===== config.mk =====
export PLATFORM = asap7
export DESIGN_NAME = alu_op_sequencer
export DESIGN_NICKNAME = d
export VERILOG_FILES = /design/src/rtl/alu_pkg.sv /design/src/rtl/alu_op_decode.sv /design/src/rtl/alu_op_sequencer.sv
export SDC_FILE = /design/constraint.sdc
export NUM_CORES = 1
export LEC_CHECK = 0
export BUFFER_PORTS_ARGS = -buffer_cell BUFx2_ASAP7_75t_R
export CAP_MARGIN = 20
export CORE_ASPECT_RATIO = 0.7
export CORE_MARGIN = 1
export CORE_UTILIZATION = 54
export CORNER = BC
export DETAILED_ROUTE_END_ITERATION = 10
export GPL_TIMING_DRIVEN = 0
export PLACE_DENSITY_LB_ADDON = 0.25
export RECOVER_POWER = 50
export SYNTH_ARGS = -nofsm -noshare
export SYNTH_HDL_FRONTEND = slang
export SYNTH_SLANG_ARGS = --single-unit

===== constraint.sdc =====
# times in ps, capacitances in fF
create_clock -name clk -period 405 [get_ports clk]
set_clock_uncertainty 20 [all_clocks]
set_input_delay 40.5 -clock clk [delete_from_list [all_inputs] [get_ports clk]]
set_output_delay 40.5 -clock clk [all_outputs]
set_load 3 [all_outputs]

===== src/rtl/alu_pkg.sv =====
// Shared constants for the ALU operation sequencer: opcode map, MuxOut select
// bit order and FSM state encoding.
package alu_pkg;

    localparam int NUM_OPS = 7;

    localparam logic [2:0] OP_AND = 3'd0;
    localparam logic [2:0] OP_OR  = 3'd1;
    localparam logic [2:0] OP_XOR = 3'd2;
    localparam logic [2:0] OP_NOT = 3'd3;
    localparam logic [2:0] OP_ADD = 3'd4;
    localparam logic [2:0] OP_SUB = 3'd5;
    localparam logic [2:0] OP_MUL = 3'd6;
    localparam logic [2:0] OP_ILL = 3'd7;

    // Bit positions of the one-hot select, in MuxOut input order.
    localparam int SEL_AND = 0;
    localparam int SEL_OR  = 1;
    localparam int SEL_XOR = 2;
    localparam int SEL_NOT = 3;
    localparam int SEL_ADD = 4;
    localparam int SEL_SUB = 5;
    localparam int SEL_MUL = 6;

    localparam logic [1:0] ST_IDLE  = 2'd0;
    localparam logic [1:0] ST_MWAIT = 2'd1;
    localparam logic [1:0] ST_HOLD  = 2'd2;

endpackage


===== src/rtl/alu_op_decode.sv =====
// Combinational opcode decoder: 3-bit opcode to MuxOut one-hot select plus
// an illegal-opcode flag. Illegal opcodes select nothing.
module alu_op_decode
    import alu_pkg::*;
(
    input  logic [2:0]         opcode,
    output logic [NUM_OPS-1:0] onehot,
    output logic               illegal
);

    always_comb begin
        onehot  = '0;
        illegal = 1'b0;
        if (opcode == OP_ILL) begin
            illegal = 1'b1;
        end else begin
            onehot = NUM_OPS'(1) << opcode;
        end
    end

endmodule


===== src/rtl/alu_op_sequencer.sv =====
// Operand/control stage ahead of MuxOut: accepts one op at a time, registers
// operands, drives the one-hot select and holds the result until taken.
//
// state | meaning
// IDLE  | ready for a new operation
// MWAIT | multiplier running, counting down its latency
// HOLD  | result valid, select and operands frozen until res_ready
module alu_op_sequencer
    import alu_pkg::*;
#(
    parameter int K           = 7,
    parameter int MULT_CYCLES = 4
) (
    input  logic         clk,
    input  logic         rst,
    input  logic         op_valid,
    output logic         op_ready,
    input  logic [2:0]   opcode,
    input  logic [K-1:0] a_in,
    input  logic [K-1:0] b_in,
    output logic [K-1:0] a_q,
    output logic [K-1:0] b_q,
    output logic [6:0]   sel,
    output logic         mult_start,
    output logic         res_valid,
    output logic         res_err,
    input  logic         res_ready
);

    localparam int CW = $clog2(MULT_CYCLES + 1);
    localparam logic [CW-1:0] CNT_LOAD = CW'(MULT_CYCLES - 1);

    logic [1:0]    state_q, state_d;
    logic [CW-1:0] cnt_q, cnt_d;
    logic [K-1:0]  a_d, b_d;
    logic [6:0]    sel_q, sel_d;
    logic          mult_start_q, mult_start_d;
    logic          res_valid_q, res_valid_d;
    logic          res_err_q, res_err_d;
    logic [6:0]    dec_onehot;
    logic          dec_illegal;
    logic [K-1:0]  a_q_r, b_q_r;

    alu_op_decode u_decode (
        .opcode  (opcode),
        .onehot  (dec_onehot),
        .illegal (dec_illegal)
    );

    assign op_ready = !rst && (state_q == ST_IDLE);

    always_comb begin
        state_d      = state_q;
        cnt_d        = cnt_q;
        a_d          = a_q_r;
        b_d          = b_q_r;
        sel_d        = sel_q;
        res_err_d    = res_err_q;
        mult_start_d = 1'b0;
        case (state_q)
            ST_IDLE: begin
                cnt_d = '0;
                if (op_valid && op_ready) begin
                    a_d       = a_in;
                    b_d       = b_in;
                    sel_d     = dec_onehot;
                    res_err_d = dec_illegal;
                    if (opcode == OP_MUL) begin
                        mult_start_d = 1'b1;
                        if (MULT_CYCLES == 1) begin
                            state_d = ST_HOLD;
                        end else begin
                            state_d = ST_MWAIT;
                            cnt_d   = CNT_LOAD;
                        end
                    end else begin
                        state_d = ST_HOLD;
                    end
                end
            end
            ST_MWAIT: begin
                if (cnt_q <= CW'(1)) begin
                    state_d = ST_HOLD;
                    cnt_d   = '0;
                end else begin
                    cnt_d = cnt_q - CW'(1);
                end
            end
            ST_HOLD: begin
                cnt_d = '0;
                if (res_ready) begin
                    state_d   = ST_IDLE;
                    sel_d     = '0;
                    res_err_d = 1'b0;
                end
            end
            default: begin
                state_d   = ST_IDLE;
                cnt_d     = '0;
                sel_d     = '0;
                res_err_d = 1'b0;
            end
        endcase
        res_valid_d = (state_d == ST_HOLD);
    end

    always_ff @(posedge clk) begin
        if (rst) begin
            state_q      <= ST_IDLE;
            cnt_q        <= '0;
            a_q_r        <= '0;
            b_q_r        <= '0;
            sel_q        <= '0;
            mult_start_q <= 1'b0;
            res_valid_q  <= 1'b0;
            res_err_q    <= 1'b0;
        end else begin
            state_q      <= state_d;
            cnt_q        <= cnt_d;
            a_q_r        <= a_d;
            b_q_r        <= b_d;
            sel_q        <= sel_d;
            mult_start_q <= mult_start_d;
            res_valid_q  <= res_valid_d;
            res_err_q    <= res_err_d;
        end
    end

    assign a_q        = a_q_r;
    assign b_q        = b_q_r;
    assign sel        = sel_q;
    assign mult_start = mult_start_q;
    assign res_valid  = res_valid_q;
    assign res_err    = res_err_q;

endmodule


==> impl_metrics.yaml, run 1 <==
run_status:
  status: "finished, final reports clean"
min_path:
  min_path_type: "in2reg"
  holdPathEnd: "state_q[1]$_SDFF_PP0_"
  min_from: "rst"
  whs_path_depth: 3
route:
  via_per_inst: 6.07
  drt_iter0_drc: 17
  firstDrtPassIters: 2
  drt-total-wl_um: 360
  vias: 1432
  m4_length_um: 33
  drc: 0
  wl_per_cell_um: 1.53
  wl_m3_um: 164
  dr.max_layer_used: "M5"
  wl_m2_um: 135
  ant_nets: 0
sta:
  maxClockFrequency_ghz: 4.63
  slew_violations: 0
  setup-tns-final_ps: 0
  relSlewSlack_pct: 86.5
  setup_viol: 0
  grt_setup_unrepaired: "false"
  tightest_slew_ps: 43.3
  finalCriticalPeriod_ps: 216
  final.period_utilization_pct: 53.3
  final_hold_viol_count: 0
cts:
  htreeDepth: 1
  postCtsSetupBuffers: 0
  clkLatencyLatePin_ps: 38
  numCtsBuffers: 3
  cts.sinks: 28
  clockBufferDepth: 2
  path_clk_slew_ps: 32
  cts_tree: "built"
  cts-root-buf: "BUFx2"
global_routing:
  grt_pass1_wl_um: 590
  track_usage_pct: 7.94
  overflow: 0
  grt_pass1_vias: 1430
  grt_max_degree: 15
critical_path:
  worst_setup_path_end_kind: "output port"
  crit_start: "state_q[1]$_SDFF_PP0_"
  reg2reg_depth: 5
  r2r_end: "b_q[4]$_SDFFE_PP0P_"
  cp-start-kind: "flop"
  critPathKind: "reg2out"
  r2r_setup_slack_ps: 220
  critPathMaxFanout: 10
  required_ps: 345
  cp.arrival_ps: 155
  r2r_start: "state_q[1]$_SDFF_PP0_"
synthesis:
  synthCells: 140
  yosysSeqAreaShare_pct: 46.4
  syn_area_um2: 17.6
  synth-seq-cells: 28
  syn_avg_cell_area_um2: 0.126
  yosys_warnings: 1
  ys_types: 26
  synth_nets: 161
finish:
  final_cell_mix: "67 x BUFx2, 28 x DFFHQNx1, 27 x INVx1, 18 x AND3x1, 18 x AO21x1"
  layout-drive-gt1-share_pct: 43.1
  stdcell_count: 236
  final_common_cell: "BUFx2"
  areaGrowthSynthToFinish_pct: 30.4
  fin_nets: 225
  antenna_cells: 0
  fillers: 185
power_and_ir_drop:
  p_sw_w: 0.0000547
  vdd_drop_max_uv: 1920
  swShare_pct: 27.9
  powerDensity_mw_per_mm2: 8540
  p_leak_nw: 14.1
  seq_power_share_pct: 57.6
  p_int_w: 0.000141
  p_total_w: 0.000196
  p_clk_share_pct: 20.6
  pwr-share-comb_pct: 21.8
floorplan:
  dieHeight_um: 6.78
  ios: 46
  initial_core_util_pct: 56.8
  num_rows: 17
  core_um2: 31.0
  die-area_um2: 59.8
  chipWidth_um: 8.82
placed_design:
  portBuffers: 44
  post-dp-hpwl_um: 266
  gp_congestion: 0.502
  dp_cells: 218
run:
  drv_cap: 0
-- power groups by stage --
stage	clock network (W)	registers (W)	logic, W
after floorplan	0	0.000117	0.0000267
after global placement	0	0.000117	0.0000393
after detailed placement	0	0.000117	0.0000399
after CTS	0.0000402	0.000113	0.0000432
after global routing	0.0000425	0.000113	0.0000443
final	0.0000403	0.000113	0.0000428
-- cell usage after synthesis (all sizes together) --
cell type  instances  share of area (%)
AOI21              1               0.66
XNOR2              1               0.91
OA21               4                2.3
AND3              18                8.9
AND2               6                3.3
AO21              20                 10
AO32               1               0.66
OR4                2                1.2
OA211              1               0.66
BUF                8                4.3
OAI21              1               0.66
AND4               1               0.66
OR3                2               0.99
DFFHQN            28                 46
AND5               7                5.6
NOR2               9                4.5
INV               29                7.5
NAND2              1               0.50
-- what timing repair did --
action	4_1_cts	5_1_grt
endpoints found under the hold margin	15	0
hold buffers	15	0
resized for setup	0	0
-- worst max path at each step --
stage / to / slack [ps] / cells past startpoint
2_1_floorplan: sel[5]$_SDFFE_PP0P_ / 218 / 6
3_3_place_gp: sel[5]$_SDFFE_PP0P_ / 213 / 6
3_5_place_dp: sel[5]$_SDFFE_PP0P_ / 212 / 6
4_1_cts: op_ready / 191 / 3
5_1_grt: op_ready / 185 / 3
6_report: op_ready / 189 / 3
-- cell type report --
type / instances / area (um2) / share of cell area [%]
repair buffers: 59 / 4.30 / 18.7
inverters: 29 / 1.33 / 5.78
clock buffers: 3 / 0.219 / 0.953
well taps: 34 / 0.991 / 4.32
multi-input cells: 75 / 7.26 / 31.6
plain buffers: 8 / 0.685 / 2.99
flip-flops and latches: 28 / 8.16 / 35.6
-- logic make-up after synthesis --
family,Yosys count,share of synthesized area [%]
xor+xnor,1,0.911
simple gates,46,25.8
flops,28,46.4
buf+inv,37,11.8
compound gates,28,15.1
-- per-layer routing --
metal  global-route usage (%)  vias to the layer above
M2                       15.4                      719
M3                       15.9                       89
M6                          0                        0
M1                          -                      585
M7                          0                        -
M5                       3.82                        0
M4                       3.88                       39
-- state kept, by name, summed over array words and instances, names as in the netlist --
name        flops
a_q             7
res_err         1
b_q             7
state_q         2
sel             7
mult_start      1
cnt_q           3
-- worst max-delay path: stages, from the launching register on --
cell	delay (ps)
DFFHQNx1	50
BUFx2	27
AND3x1	22
BUFx2	17
-- metrics by stage --
stage	utilization, %	instance area [um2]	hold slack [ps]	setup WS (ps)
floorplan	-	17.6	18.1	218
global placement	70.4	21.8	19.3	213
detailed placement	70.4	21.8	20.5	212
CTS	74.6	23.1	3.12	191
global route	74.1	22.9	2.50	185
finish	74.1	22.9	2.73	189
Note: power is estimated with default switching activity, not from simulation.
==> run 2: changes to the inputs <==
- ABC_AREA: default -> 1
- CORE_UTILIZATION: 54 -> 53
- clock period: 405 -> 210 ps (I/O delays scaled with it)
==> run 2 against run 1 <==
  * Register-to-register slack worse by 210 ps
  * Worst setup slack lost 180 ps
  * Core utilization rose by 1.7 points
  * Sequential power grew 96%
  * Global-route usage about the same
  * Hold slack worse by 1.5 ps
  * Area after synthesis grew 21%
  * First-iteration DRC count fell by 12%
  * Clock-buffer cell count is the same
==> impl_metrics.yaml, run 2 <==
critical_path:
  critPathMaxFanout: 10
  critPathKind: "reg2reg"
  required_ps: 220
  cp.arrival_ps: 210
  cp-start-kind: "flop"
  worst_setup_path_end_kind: "flop"
cts:
  htreeDepth: 1
  clockBufferDepth: 2
  postCtsSetupBuffers: 0
  hold_buffers: 47
  cts_resized: 0
  cts_tree: "built"
  cts-root-buf: "BUFx2"
  path_clk_slew_ps: 34
  numCtsBuffers: 3
  cts.sinks: 28
  clkLatencyLatePin_ps: 39
sta:
  slew_violations: 0
  setup_viol: 0
  grt_setup_unrepaired: "false"
  relSlewSlack_pct: 77.8
  finalCriticalPeriod_ps: 200
  maxClockFrequency_ghz: 4.99
  tightest_slew_ps: 71.1
  final.period_utilization_pct: 95.4
  setup-tns-final_ps: 0
  final_hold_viol_count: 0
synthesis:
  synth_comb_area_leader: "compound AO/OA/AOI/OAI gates"
  synth_top_area_share_pct: 38.2
  post-synth-top-count-cell: "INVx1"
  yosys_warnings: 1
  synth_nets: 180
  yosysSeqAreaShare_pct: 38.2
  synthArstFlopShare_pct: 0
  ys_types: 22
  syn_avg_cell_area_um2: 0.134
  synth.area.top_cells: "DFFHQNx1 38%, AOI21x1 15%, OAI21x1 12%, NAND3x1 7.5%, INVx1 6.8%"
  synth_xor_area_share_pct: 0.750
  synthCells: 159
  synth_top_area_cell: "DFFHQNx1"
  synth-compound-area-share_pct: 28.3
  yosys.area_share.simple_pct: 18.6
  synth-seq-cells: 28
  synth_common_cells: "33 x INVx1, 28 x DFFHQNx1, 27 x AOI21x1"
  synthAdderAreaFrac_pct: 0
  syn_area_um2: 21.4
  synth_flop_cell: "DFFHQNx1"
finish:
  layout-drive-gt1-share_pct: 44.5
  fin_nets: 276
  regArea_um2: 8.16
  antenna_cells: 0
  areaGrowthSynthToFinish_pct: 37.5
  final_core_util_pct: 75.8
  final_common_cell: "BUFx2"
  multi_input_area_um2: 10.2
  fillers: 168
  stdcell_count: 292
  final_cell_mix: "96 x BUFx2, 34 x INVx1, 28 x DFFHQNx1, 27 x AOI21x1, 22 x OAI21x1"
floorplan:
  ios: 46
  initial_core_util_pct: 55.1
  chipWidth_um: 9.59
  dieHeight_um: 7.31
  num_rows: 19
  core_um2: 38.8
  die-area_um2: 70.1
placed_design:
  gp_congestion: 0.488
  post-dp-hpwl_um: 295
  portBuffers: 44
  dp_cells: 241
route:
  drc: 0
  wl_per_cell_um: 1.38
  drt-total-wl_um: 404
  firstDrtPassIters: 2
  ant_nets: 0
  vias: 1628
  via_per_inst: 5.58
  drt_iter0_drc: 15
run:
  drv_cap: 0
power_and_ir_drop:
  seq_power_share_pct: 51.9
  p_int_w: 0.000290
  powerDensity_mw_per_mm2: 14500
  p_leak_nw: 17.3
  swShare_pct: 31.9
  p_clk_share_pct: 20.3
  pwr-share-comb_pct: 27.8
  vdd_drop_max_uv: 5380
  p_sw_w: 0.000136
run_status:
  status: "finished, final reports clean"
global_routing:
  track_usage_pct: 7.97
  grt_pass1_vias: 1697
  grt_pass1_wl_um: 706
  grt_max_degree: 17
  overflow: 0
min_path:
  min_path_type: "in2reg"
## run 2: cell count changes after synthesis, moves of 5 or more
cell	before	now
AOI21x1	1	27
OAI21x1	1	22
AO21x1	18	0
AND3x1	18	2
NAND3x1	0	10
AND5x1	6	0
INVx1	27	33
NAND2x1	1	7
AND2x2	5	0
## run 2: layer usage
metal / vias up / share of wire [%] / global-route usage, % / wire [um]
M1: 688 / - / - / -
M3: 84 / 49 / 16.6 / 196
M4: 31 / 9.2 / 3.25 / 37
M7: - / 0 / 0 / 0
M5: 0 / 5.7 / 2.92 / 23
M6: 0 / 0 / 0 / 0
M2: 825 / 36 / 16.2 / 146
## run 2: cell families after synthesis
logic type / count (synthesis)
compound gates: 51
simple gates: 35
flops: 28
xor+xnor: 1
buf+inv: 44
## run 2: cell type report
| class | count | area share, % |
|---|---|---|
| multi-input cells | 87 | 34.7 |
| flip-flops and latches | 28 | 27.8 |
| repair buffers | 91 | 22.6 |
| inverters | 35 | 5.36 |
| plain buffers | 9 | 4.86 |
| well taps | 38 | 3.77 |
| clock buffers | 3 | 0.744 |
| clock inverters | 1 | 0.248 |
## run 2: final timing paths
check,end,slack (ps),cells past startpoint,from
worst min-delay path,state_q[1]$_SDFF_PP0_,1,5,opcode[2]
worst max register to register,a_q[1]$_SDFFE_PP0P_,10,8,state_q[1]$_SDFF_PP0_
worst min register to register,b_q[3]$_SDFFE_PP0P_,17,1,b_q[3]$_SDFFE_PP0P_
worst max-delay path,a_q[1]$_SDFFE_PP0P_,10,8,state_q[1]$_SDFF_PP0_
## run 2: power by group through the flow
stage          Combinational (W)  Sequential, W  Clock [W]
6_report                0.000118       0.000221  0.0000865
5_1_grt                 0.000123       0.000221  0.0000920
4_1_cts                 0.000118       0.000221  0.0000870
3_5_place_dp           0.0000971       0.000228          0
3_3_place_gp           0.0000958       0.000228          0
2_1_floorplan          0.0000703       0.000228          0
## run 2: worst max-delay path, cell delays in order, from the launching register on
cell and delay [ps]:
DFFHQNx1 58, NAND2x2 18, NOR2x2 15, NAND2x2 13, BUFx12f 17, BUFx12f 15
OAI21x1 7, BUFx2 15, AOI21x1 9
## run 2: stage by stage
| stage | hold slack, ps | setup slack (ps) | total power [W] | instance area (um2) |
|---|---|---|---|---|
| 2_1_floorplan | 3.29 | 25.5 | 0.000298 | 21.4 |
| 3_3_place_gp | 15.8 | 22.3 | 0.000324 | 25.7 |
| 3_5_place_dp | 16.2 | 19.9 | 0.000326 | 25.7 |
| 4_1_cts | 0.935 | 8.73 | 0.000425 | 29.4 |
| 5_1_grt | 1.20 | 3.93 | 0.000436 | 29.4 |
| 6_report | 1.20 | 9.62 | 0.000425 | 29.4 |
